## src/rtl/mem_arb_pkg.sv

```systemverilog
// Shared types for the unified memory-port arbiter.
// States, grant-source encoding and default widths.
package mem_arb_pkg;

   localparam int ADDR_W_DEF = 32;
   localparam int DATA_W_DEF = 32;
   localparam int BURST_DEF  = 4;

   typedef enum logic [1:0] {
      IDLE    = 2'd0,
      BUSY_IF = 2'd1,
      BUSY_DM = 2'd2,
      RESP    = 2'd3
   } arb_state_e;

   typedef enum logic {
      GNT_IF = 1'b0,
      GNT_DM = 1'b1
   } gnt_src_e;

   function automatic logic is_busy(input arb_state_e s);
      return (s == BUSY_IF) || (s == BUSY_DM);
   endfunction

endpackage

```

## src/rtl/mem_arb_fair_counter.sv

```systemverilog
// Saturating count of data grants made while fetch waits.
// Forces a fetch grant once the burst limit is reached.
module mem_arb_fair_counter #(
   parameter int MAX_DATA_BURST = 4
) (
   input  logic clk,
   input  logic reset_n,
   input  logic idle,
   input  logic if_req,
   input  logic dm_req,
   input  logic gnt_dm,
   input  logic gnt_if,
   output logic force_if
);

   localparam int CW = $clog2(MAX_DATA_BURST + 1);
   localparam logic [CW-1:0] CMAX = CW'(MAX_DATA_BURST);

   logic [CW-1:0] cnt;

   always_ff @(posedge clk or negedge reset_n) begin
      if (!reset_n) begin
         cnt <= '0;
      end else if (gnt_if) begin
         cnt <= '0;
      end else if (gnt_dm && if_req) begin
         if (cnt != CMAX)
            cnt <= cnt + CW'(1);
      end else if (idle && !if_req) begin
         cnt <= '0;
      end
   end

   assign force_if = (cnt == CMAX) && if_req && dm_req;

endmodule

```

## src/rtl/mem_port_arbiter.sv

```systemverilog
// Shares one req/ack memory port between fetch and data accesses.
// Data has priority; define ARB_FAIRNESS_EN to bound fetch starvation.
module mem_port_arbiter
   import mem_arb_pkg::*;
#(
   parameter int ADDR_W         = ADDR_W_DEF,
   parameter int DATA_W         = DATA_W_DEF,
   parameter int MAX_DATA_BURST = BURST_DEF
) (
   input  logic              clk,
   input  logic              reset_n,
   input  logic              if_req,
   input  logic [ADDR_W-1:0] if_addr,
   output logic              if_ready,
   output logic [DATA_W-1:0] if_rdata,
   input  logic              dm_req,
   input  logic              dm_write,
   input  logic              dm_byte,
   input  logic [ADDR_W-1:0] dm_addr,
   input  logic [DATA_W-1:0] dm_wdata,
   output logic              dm_ready,
   output logic [DATA_W-1:0] dm_rdata,
   output logic              mem_req,
   output logic              mem_write,
   output logic              mem_byte,
   output logic [ADDR_W-1:0] mem_addr,
   output logic [DATA_W-1:0] mem_wdata,
   input  logic [DATA_W-1:0] mem_rdata,
   input  logic              mem_ack
);

   arb_state_e state;
   arb_state_e state_nxt;
   gnt_src_e   gnt_q;

   logic idle;
   logic force_if;
   logic grant_dm;
   logic grant_if;

   assign idle = (state == IDLE);

`ifdef ARB_FAIRNESS_EN
   mem_arb_fair_counter #(
      .MAX_DATA_BURST(MAX_DATA_BURST)
   ) u_fair (
      .clk      (clk),
      .reset_n  (reset_n),
      .idle     (idle),
      .if_req   (if_req),
      .dm_req   (dm_req),
      .gnt_dm   (grant_dm),
      .gnt_if   (grant_if),
      .force_if (force_if)
   );
`else
   // Strict data priority: the burst limit can never force a fetch.
   assign force_if = (MAX_DATA_BURST < 0);
`endif

   assign grant_dm = idle && dm_req && !force_if;
   assign grant_if = idle && if_req && (!dm_req || force_if);

   always_comb begin
      state_nxt = state;
      unique case (state)
         IDLE: begin
            unique case (1'b1)
               grant_dm: state_nxt = BUSY_DM;
               grant_if: state_nxt = BUSY_IF;
               default:  state_nxt = IDLE;
            endcase
         end
         BUSY_IF,
         BUSY_DM: begin
            if (mem_ack)
               state_nxt = RESP;
         end
         RESP:    state_nxt = IDLE;
         default: state_nxt = IDLE;
      endcase
   end

   always_ff @(posedge clk or negedge reset_n) begin
      if (!reset_n) begin
         state <= IDLE;
         gnt_q <= GNT_IF;
      end else begin
         state <= state_nxt;
         if (grant_dm)
            gnt_q <= GNT_DM;
         else if (grant_if)
            gnt_q <= GNT_IF;
      end
   end

   // Fetches never write, so their write-side fields are zeroed.
   always_ff @(posedge clk or negedge reset_n) begin
      if (!reset_n) begin
         mem_write <= 1'b0;
         mem_byte  <= 1'b0;
         mem_addr  <= '0;
         mem_wdata <= '0;
      end else if (grant_dm) begin
         mem_write <= dm_write;
         mem_byte  <= dm_byte;
         mem_addr  <= dm_addr;
         mem_wdata <= dm_wdata;
      end else if (grant_if) begin
         mem_write <= 1'b0;
         mem_byte  <= 1'b0;
         mem_addr  <= if_addr;
         mem_wdata <= '0;
      end
   end

   always_ff @(posedge clk or negedge reset_n) begin
      if (!reset_n) begin
         if_rdata <= '0;
         dm_rdata <= '0;
      end else if (mem_ack) begin
         if (state == BUSY_IF)
            if_rdata <= mem_rdata;
         if (state == BUSY_DM && !mem_write)
            dm_rdata <= mem_rdata;
      end
   end

   assign mem_req  = is_busy(state);
   assign if_ready = (state == RESP) && (gnt_q == GNT_IF);
   assign dm_ready = (state == RESP) && (gnt_q == GNT_DM);

endmodule

```

## config.mk

```make
export PLATFORM = asap7
export DESIGN_NAME = mem_port_arbiter
export DESIGN_NICKNAME = d
export VERILOG_FILES = /design/src/rtl/mem_arb_pkg.sv /design/src/rtl/mem_arb_fair_counter.sv /design/src/rtl/mem_port_arbiter.sv
export SDC_FILE = /design/constraint.sdc
export NUM_CORES = 1
export LEC_CHECK = 0
export BUFFER_PORTS_ARGS = -buffer_cell BUFx2_ASAP7_75t_R
export CAP_MARGIN = 15
export CORE_UTILIZATION = 55
export CORNER = WC
export DETAILED_ROUTE_END_ITERATION = 10
export MAX_ROUTING_LAYER = M5
export PLACE_DENSITY = 0.95
export SKIP_CTS_REPAIR_TIMING = 1
export SLEW_MARGIN = 30
export SYNTH_ARGS = -nofsm -noshare
export SYNTH_HDL_FRONTEND = slang
export SYNTH_SLANG_ARGS = --single-unit
```

## constraint.sdc

```tcl
# times in ps, capacitances in fF
create_clock -name clk -period 590 [get_ports clk]
set_input_delay 29.5 -clock clk [delete_from_list [all_inputs] [get_ports clk]]
set_output_delay 29.5 -clock clk [all_outputs]
set_load 0.5 [all_outputs]
```

==> key figures, run 1 <==
Synth
  – Top cell type's share of synthesized area: 0.540
  – Cell area after synthesis: 93.4 µm²
  – Top cells by area, synth: DFFASRHQNx1 54%, INVx1 7.8%, OA21x2 7.0%
  – Most frequent cell after synthesis: INVx1
  – Dominant cell type by area after synthesis: DFFASRHQNx1
  – Synthesized flop and latch total: 133
  – Synth cell types: 23
  – Sequential share of the synthesized area: 0.540
  – Mapped Cells: 657
  – Post-synth ARST share: 1.00
  – Post-synth top cells: 167 x INVx1, 133 x DFFASRHQNx1, 64 x OA21x2
  – Ys flop type: DFFASRHQNx1
  – Synth warn: 1
  – Syn_area_per_cell: 0.142 µm²

Setup path
  – Crit path arrival time: 503 ps
  – Endpoint class of the critical path: output port
  – Crit path max fanout: 33
  – Setup CP Type: flop to output port
  – Startpoint Class: flop
  – CP required: 561 ps

STA
  – Worst hold slack: -51.1 ps
  – RSZ-0062 raised after global routing: no
  – Min Tclk post-route: 532 ps
  – Final Hold Viols: 97
  – Final setup margin: 57.8 ps
  – TNS Setup: 0 ps
  – Max-slew headroom: 0.376
  – Max-slew violation count: 0
  – Clk_skew: 9.33 ps
  – Slew @ Worst Pin: 200 ps
  – Fin crit share: 0.902
  – Endpoints failing setup: 0
  – Max Clk Rate: 1880 MHz

Hold path
  – HP Class: input port to flop

Global routing
  – Number of global-route vias before repair: 6950
  – Pin count of the biggest net entering global routing: 49
  – Congestion Overflow GR: 0
  – Global-route wire length before repair: 3.48 mm
  – GRT Overall Usage: 0.157

Floorplanning
  – Die Area: 226 µm²
  – Initial core utilization: 0.568
  – Core Region: 164 µm²
  – # rows: 47
  – Die Wd: 15.0 µm
  – I/O pin count: 268
  – Die H: 15.0 µm

Place
  – Pre-CTS WS: 130 ps
  – DP Wirelength: 1.68 mm
  – RePlAce Congestion: 0.650
  – DP Cell Count: 1083
  – IO Port Bufs: 267

Power and ir drop
  – Peak VDD IR: 3.18 mV
  – Internal power: 0.773 mW
  – Power per cell area: 8500 nW/µm²
  – Seq pwr share: 0.346
  – Static Leak: 1330 nW
  – Sw power: 0.397 mW
  – Switching fraction of total power: 0.339
  – Combinational share of power: 0.470
  – Clock share of power: 0.184

Routing
  – Routed wl M4: 475 µm
  – First-pass iteration count of the detailed router: 4
  – Antenna Nets Post-Route: 0
  – M2 wire length: 776 µm
  – 1st-iter DRT viols: 357
  – Vias post-DR: 8962
  – Final WL: 2.97 mm
  – DRC Markers: 0
  – Drt wl/cell: 2.21 µm
  – Via density per instance: 6.68
  – M3 routed WL: 1.54 mm

Layout
  – FILL cells: 593
  – Area of the multi-input gates: 28.6 µm²
  – Synth-to-Final Area Change: 47.6%
  – Share of layout cells above drive strength 1: 0.488
  – Layout Nets: 1369
  – # diodes: 0
  – Register area: 50.4 µm²
  – Final cell count without fillers: 1341

Clocking
  – TritonCTS clock tree: done
  – CTS Sinks: 133
  – H-tree levels: 4
  – Later-pin clock latency in the skew report: 124 ps
  – Max Root-Sink Buffers: 2
  – Cts bufs inserted: 17
  – CTS clk-pin slew, worst paths: 24 ps
  – Root Driver: BUFx4

Outcome
  – Failing checks: hold timing
  – Status: finished, violations left

Flow run
  – Max_cap viols: 0
-- path summary, 6_finish.rpt --
kind                             startpoint            end  cells after the start  slack, ps
worst max register to register     state[0]   mem_addr[22]                      5         75
worst min-delay path             if_addr[4]    mem_addr[4]                      3        -51
worst min register to register  mem_addr[9]    mem_addr[9]                      1         86
worst max-delay path               state[1]       if_ready                      4         58
min in group asynchronous           reset_n   mem_wdata[1]                      5         17
max in group asynchronous           reset_n  mem_wdata[13]                      8        309
-- kinds of logic after synthesis --
logic type | synth area share
buffers and inverters | 0.153
AO/OA/AOI/OAI | 0.199
flip-flops | 0.540
AND/OR/NAND/NOR | 0.106
XOR/XNOR | 0.00172
other | 0.000468
-- metal layers --
metal	GRT usage	vias to the layer above	share of wire
M7	-	-	0
M6	-	0	0
M5	0.0547	0	0.060
M4	0.0668	180	0.16
M3	0.226	1067	0.52
M2	0.252	4590	0.26
M1	-	3125	-
-- state kept, by name, indices dropped and copies added, names as in the netlist --
register / cells
mem_addr: 32
gnt_q: 1
dm_rdata: 32
if_rdata: 32
mem_write: 1
state: 2
mem_wdata: 32
mem_byte: 1
-- critical path: stages (launching register included) --
cell         delay [ps]
DFFASRHQNx1         140
INVx1                35
BUFx2               103
AND3x1               67
BUFx2                32
-- cells in the final DEF, fill, tap and decap left out, drive strengths merged --
| cell | Yosys | layout |
|---|---|---|
| OA21 | 64 | 64 |
| AND3 | 1 | 1 |
| AO32 | 34 | 34 |
| XOR2 | 1 | 1 |
| OA211 | 1 | 1 |
| OAI21 | 1 | 1 |
| NAND3 | 1 | 1 |
| AND4 | 32 | 32 |
| OR4 | 1 | 1 |
| AOI22 | 33 | 33 |
| AO21 | 35 | 35 |
| NAND2 | 34 | 34 |
| AND2 | 3 | 3 |
| DFFASRHQN | 133 | 133 |
| BUF | 81 | 530 |
| NOR2 | 1 | 1 |
| TIEHI | 1 | 133 |
| INV | 167 | 176 |
| OR3 | 33 | 33 |
-- layout make-up --
| type | instances | area share |
|---|---|---|
| tie | 133 | 0.0422 |
| tap | 94 | 0.0199 |
| multi-input combinational | 275 | 0.208 |
| sequential | 133 | 0.366 |
| clock buffer | 23 | 0.0321 |
| inverter | 167 | 0.0530 |
| timing repair buffer | 507 | 0.274 |
| clock inverter | 9 | 0.00560 |
-- power by group through the flow --
stage	Clock [mW]	Combinational, mW	Sequential [mW]
floorplan	0	0.343	0.396
global placement	0	0.445	0.402
detailed placement	0	0.453	0.405
CTS	0.213	0.454	0.400
global route	0.222	0.574	0.409
finish	0.216	0.551	0.405
-- metrics by stage --
step / total power, mW / instance area [µm²] / utilization
after CTS: 1.07 / 121 / 0.738
final: 1.17 / 138 / 0.839
after global placement: 0.847 / 116 / 0.703
after detailed placement: 0.857 / 116 / 0.707
after global routing: 1.20 / 138 / 0.839
after floorplan: 0.740 / 99.2 / -
Note: power is estimated with default switching activity, not from simulation.
==> run 2: changes to the inputs <==
--- a/config.mk
+++ b/config.mk
@@ -7,11 +7,11 @@
 export LEC_CHECK = 0
 export BUFFER_PORTS_ARGS = -buffer_cell BUFx2_ASAP7_75t_R
 export CAP_MARGIN = 15
-export CORE_UTILIZATION = 55
+export CORE_UTILIZATION = 45
 export CORNER = WC
 export DETAILED_ROUTE_END_ITERATION = 10
 export MAX_ROUTING_LAYER = M5
-export PLACE_DENSITY = 0.95
+export PLACE_DENSITY = 0.83
 export SKIP_CTS_REPAIR_TIMING = 1
 export SLEW_MARGIN = 30
 export SYNTH_ARGS = -nofsm -noshare
==> key figures, run 2 (synthesized netlist as in run 1, its figures left out) <==
Outcome
  – Status: finished, violations left
  – Failing checks: hold timing

STA
  – Slew @ Worst Pin: 204 ps
  – Endpoints failing setup: 0
  – Max-slew headroom: 0.362
  – Max-slew violation count: 0
  – RSZ-0062 raised after global routing: no
  – Max Clk Rate: 1910 MHz
  – Worst hold slack: -55.1 ps
  – Fin crit share: 0.886
  – Min Tclk post-route: 522 ps
  – Final Hold Viols: 99
  – TNS Setup: 0 ps
  – Clk_skew: 8.27 ps

Clocking
  – Root Driver: BUFx4
  – Max Root-Sink Buffers: 2
  – H-tree levels: 4
  – CTS clk-pin slew, worst paths: 24 ps
  – TritonCTS clock tree: done
  – CTS Sinks: 133
  – Later-pin clock latency in the skew report: 122 ps
  – Cts bufs inserted: 17

Layout
  – Most frequent cells in the layout: 501 x BUFx2, 167 x INVx1, 133 x DFFASRHQNx1, 133 x TIEHIx1, 64 x OA21x2
  – Final cell count without fillers: 1356
  – # diodes: 0
  – Layout Nets: 1372
  – FILL cells: 932
  – Share of layout cells above drive strength 1: 0.489
  – Most common cell after layout, fill and taps aside: BUFx2
  – Synth-to-Final Area Change: 47.9%
  – Layout Utilization: 0.672
  – Cell area after layout: 138 µm²

Routing
  – Drt wl/cell: 1.98 µm
  – DRC Markers: 0
  – Final WL: 2.69 mm
  – Antenna Nets Post-Route: 0
  – Via density per instance: 6.31
  – First-pass iteration count of the detailed router: 4
  – 1st-iter DRT viols: 268
  – Vias post-DR: 8560

Hold path
  – Min-delay src: if_addr[11]
  – Hold depth: 3
  – Hold Path Sink: mem_addr[11]
  – HP Class: input port to flop

Floorplanning
  – # rows: 53
  – Die Area: 269 µm²
  – I/O pin count: 268
  – Die H: 16.4 µm
  – Initial core utilization: 0.454
  – Die Wd: 16.4 µm
  – Core Region: 206 µm²

Power and ir drop
  – Seq pwr share: 0.350
  – Switching fraction of total power: 0.339
  – Sw power: 0.388 mW
  – Internal power: 0.757 mW
  – Peak VDD IR: 3.16 mV
  – Power per cell area: 8300 nW/µm²
  – Combinational share of power: 0.474
  – Static Leak: 1320 nW
  – Clock share of power: 0.177

Place
  – DP Wirelength: 1.68 mm
  – IO Port Bufs: 267
  – DP Cell Count: 1097
  – RePlAce Congestion: 0.616
  – Post-Place Cell Area: 117 µm²

Global routing
  – Pin count of the biggest net entering global routing: 63
  – Global-route wire length before repair: 3.47 mm
  – Number of global-route vias before repair: 6797
  – GRT Overall Usage: 0.134
  – Congestion Overflow GR: 0

Setup path
  – FF-to-FF End: dm_rdata[12]
  – Crit path max fanout: 34
  – CP required: 679 ps
  – Endpoint class of the critical path: flop
  – R2R setup slack: 68 ps
  – Startpoint Class: flop
  – Setup CP Type: flop to flop
  – RR Startpoint: state[0]
  – R2R cell count: 4
  – Crit path arrival time: 611 ps

Flow run
  – Max_cap viols: 0
run 2: cell types whose count changed in the layout (fill, tap and decap cells not counted):
cell | before | now
BUFx5 | 2 | 3
INVx4 | 1 | 4
INVx6 | 1 | 4
INVx3 | 5 | 3
BUFx3 | 1 | 3
BUFx2 | 500 | 501
BUFx6f | 3 | 2
BUFx10 | 20 | 16
run 2: critical path, stage by stage (launching register included):
cell and delay (ps):
DFFASRHQNx1 124, BUFx2 125, AND2x2 127, AND4x1 65
AO21x1 29
run 2: worst max-delay path by stage:
stage | start | to | slack, ps | cells past startpoint
after floorplan | state[0] | mem_addr[0] | 233 | 5
after global placement | state[0] | dm_rdata[2] | 88 | 4
after detailed placement | state[0] | dm_rdata[13] | 81 | 4
after CTS | state[0] | dm_rdata[13] | 76 | 4
after global routing | state[0] | dm_rdata[12] | 50 | 4
final | state[0] | dm_rdata[12] | 68 | 4
run 2: cell type report:
type,count,area (µm²),area share
Tie cell,133,5.82,0.0421
Multi-Input combinational cell,275,28.6,0.207
Timing Repair Buffer,510,38.0,0.275
Clock inverter,13,1.24,0.00897
Tap cell,106,3.09,0.0224
Inverter,167,7.30,0.0529
Clock buffer,19,3.62,0.0262
Sequential cell,133,50.4,0.365
run 2: per-layer routing:
layer  global-route usage  vias up  wire length [µm]
M7                      -        -                 0
M6                      -        0                 0
M5                 0.0510        0               191
M4                 0.0539      189               378
M3                  0.185      811              1330
M2                  0.221     4429               786
M1                      -     3131                 -
run 2: metrics by stage:
step,setup slack (ps),power [mW]
5_1_grt,49.7,1.19
2_1_floorplan,233,0.740
3_3_place_gp,88.3,0.851
6_report,67.5,1.15
3_5_place_dp,80.8,0.858
4_1_cts,75.6,1.06
run 2: power groups by stage:
| stage | sequential (mW) | clock (mW) | combinational [mW] |
|---|---|---|---|
| after floorplan | 0.396 | 0 | 0.343 |
| after global placement | 0.402 | 0 | 0.449 |
| after detailed placement | 0.404 | 0 | 0.454 |
| after CTS | 0.399 | 0.204 | 0.457 |
| after global routing | 0.405 | 0.212 | 0.570 |
| final | 0.401 | 0.202 | 0.543 |
==> run 3: changes to the inputs <==
--- a/config.mk
+++ b/config.mk
@@ -7,6 +7,7 @@
 export LEC_CHECK = 0
 export BUFFER_PORTS_ARGS = -buffer_cell BUFx2_ASAP7_75t_R
 export CAP_MARGIN = 15
+export CORE_ASPECT_RATIO = 0.6
 export CORE_UTILIZATION = 45
 export CORNER = WC
 export DETAILED_ROUTE_END_ITERATION = 10
==> key figures, run 3 (synthesized netlist as in run 1, its figures left out) <==
Floorplanning
  – Die Area: 271 µm²
  – Die H: 13.2 µm
  – Initial core utilization: 0.456
  – Die Wd: 20.6 µm
  – Core Region: 205 µm²
  – # rows: 41
  – I/O pin count: 268

Clocking
  – Cts bufs inserted: 17
  – CTS Sinks: 133
  – Root Driver: BUFx4
  – TritonCTS clock tree: done
  – Later-pin clock latency in the skew report: 123 ps
  – CTS clk-pin slew, worst paths: 21 ps
  – Max Root-Sink Buffers: 2
  – H-tree levels: 4

Setup path
  – RR Startpoint: state[1]
  – Startpoint Class: flop
  – R2R setup slack: 96 ps
  – Endpoint class of the critical path: output port
  – CP required: 561 ps
  – Setup CP Type: flop to output port
  – Crit path arrival time: 485 ps
  – Crit path max fanout: 34
  – R2R cell count: 5
  – FF-to-FF End: mem_wdata[7]

Hold path
  – Hold depth: 3
  – Hold Path Sink: mem_addr[19]
  – Min-delay src: if_addr[19]
  – HP Class: input port to flop

Global routing
  – GRT Overall Usage: 0.135
  – Congestion Overflow GR: 0
  – Global-route wire length before repair: 3.56 mm
  – Number of global-route vias before repair: 6724
  – Pin count of the biggest net entering global routing: 68

Layout
  – Share of layout cells above drive strength 1: 0.487
  – Synth-to-Final Area Change: 47.0%
  – FILL cells: 919
  – Most frequent cells in the layout: 504 x BUFx2, 167 x INVx1, 133 x DFFASRHQNx1, 133 x TIEHIx1, 64 x OA21x2
  – Cell area after layout: 137 µm²
  – # diodes: 0
  – Most common cell after layout, fill and taps aside: BUFx2
  – Layout Nets: 1369
  – Layout Utilization: 0.670
  – Final cell count without fillers: 1327

Routing
  – 1st-iter DRT viols: 173
  – Via density per instance: 6.55
  – Antenna Nets Post-Route: 0
  – M2 wire length: 888 µm
  – Final WL: 2.73 mm
  – DRC Markers: 0
  – Top Layer Used: M5
  – Drt wl/cell: 2.06 µm
  – M3 routed WL: 1.25 mm
  – First-pass iteration count of the detailed router: 4
  – Vias post-DR: 8689
  – Routed wl M4: 478 µm

STA
  – Endpoints failing setup: 0
  – Max Clk Rate: 1940 MHz
  – RSZ-0062 raised after global routing: no
  – Fin crit share: 0.872
  – Max-slew violation count: 0
  – TNS Setup: 0 ps
  – Worst hold slack: -55.7 ps
  – Slew @ Worst Pin: 202 ps
  – Clk_skew: 6.35 ps
  – Max-slew headroom: 0.370
  – Min Tclk post-route: 515 ps
  – Final Hold Viols: 99

Power and ir drop
  – Peak VDD IR: 3.47 mV
  – Static Leak: 1330 nW
  – Power per cell area: 8390 nW/µm²

Outcome
  – Failing checks: hold timing
  – Status: finished, violations left

Place
  – IO Port Bufs: 267
  – DP Cell Count: 1073
  – DP Wirelength: 1.70 mm
  – Post-Place Cell Area: 116 µm²
  – RePlAce Congestion: 0.632

Flow run
  – Max_cap viols: 0
[run 3: changes by cell type in the layout (fill, tap and decap cells not counted)]
cell,delta
INVx4,-4
INVx6,-4
BUFx10,+3
BUFx2,+3
INVx5,-2
BUFx3,-1
BUFx5,-1
BUFx6f,+1
BUFx8,+1
INVx3,-1
[run 3: power breakdown]
group / internal (mW) / total [mW] / switching (mW) / leakage [nW]
Clock: 0.128 / 0.205 / 0.0773 / 96.7
Combinational: 0.291 / 0.546 / 0.255 / 903
Sequential: 0.356 / 0.400 / 0.0440 / 326
[run 3: cell type report]
type,count,area [µm²],share of cell area
Timing Repair Buffer,507,37.8,0.275
Clock buffer,28,4.77,0.0347
Multi-Input combinational cell,275,28.6,0.209
Inverter,167,7.30,0.0532
Tap cell,82,2.39,0.0174
Tie cell,133,5.82,0.0424
Clock inverter,2,0.146,0.00106
Sequential cell,133,50.4,0.367
[run 3: routing by layer]
layer  global-route usage  vias up
M6                      -        0
M1                      -     3123
M2                  0.256     4500
M3                  0.164      912
M7                      -        -
M5                 0.0353        0
M4                 0.0628      154
[run 3: worst max path at each step]
stage / from / end / depth (start not counted)
after floorplan: state[0] / mem_addr[0] / 5
after global placement: state[0] / dm_rdata[3] / 4
after detailed placement: state[0] / dm_rdata[4] / 4
after CTS: state[1] / if_ready / 4
after global routing: state[1] / if_ready / 4
final: state[1] / if_ready / 4
[run 3: metrics by stage]
stage,power [mW],setup WS [ps]
floorplan,0.740,233
global placement,0.853,127
detailed placement,0.859,118
CTS,1.06,70.8
global route,1.19,48.1
finish,1.15,75.3
[run 3: critical path, stage by stage (launching register included)]
cell and delay (ps):
DFFASRHQNx1 139, INVx1 27, BUFx2 104, AND3x1 63, BUFx2 29
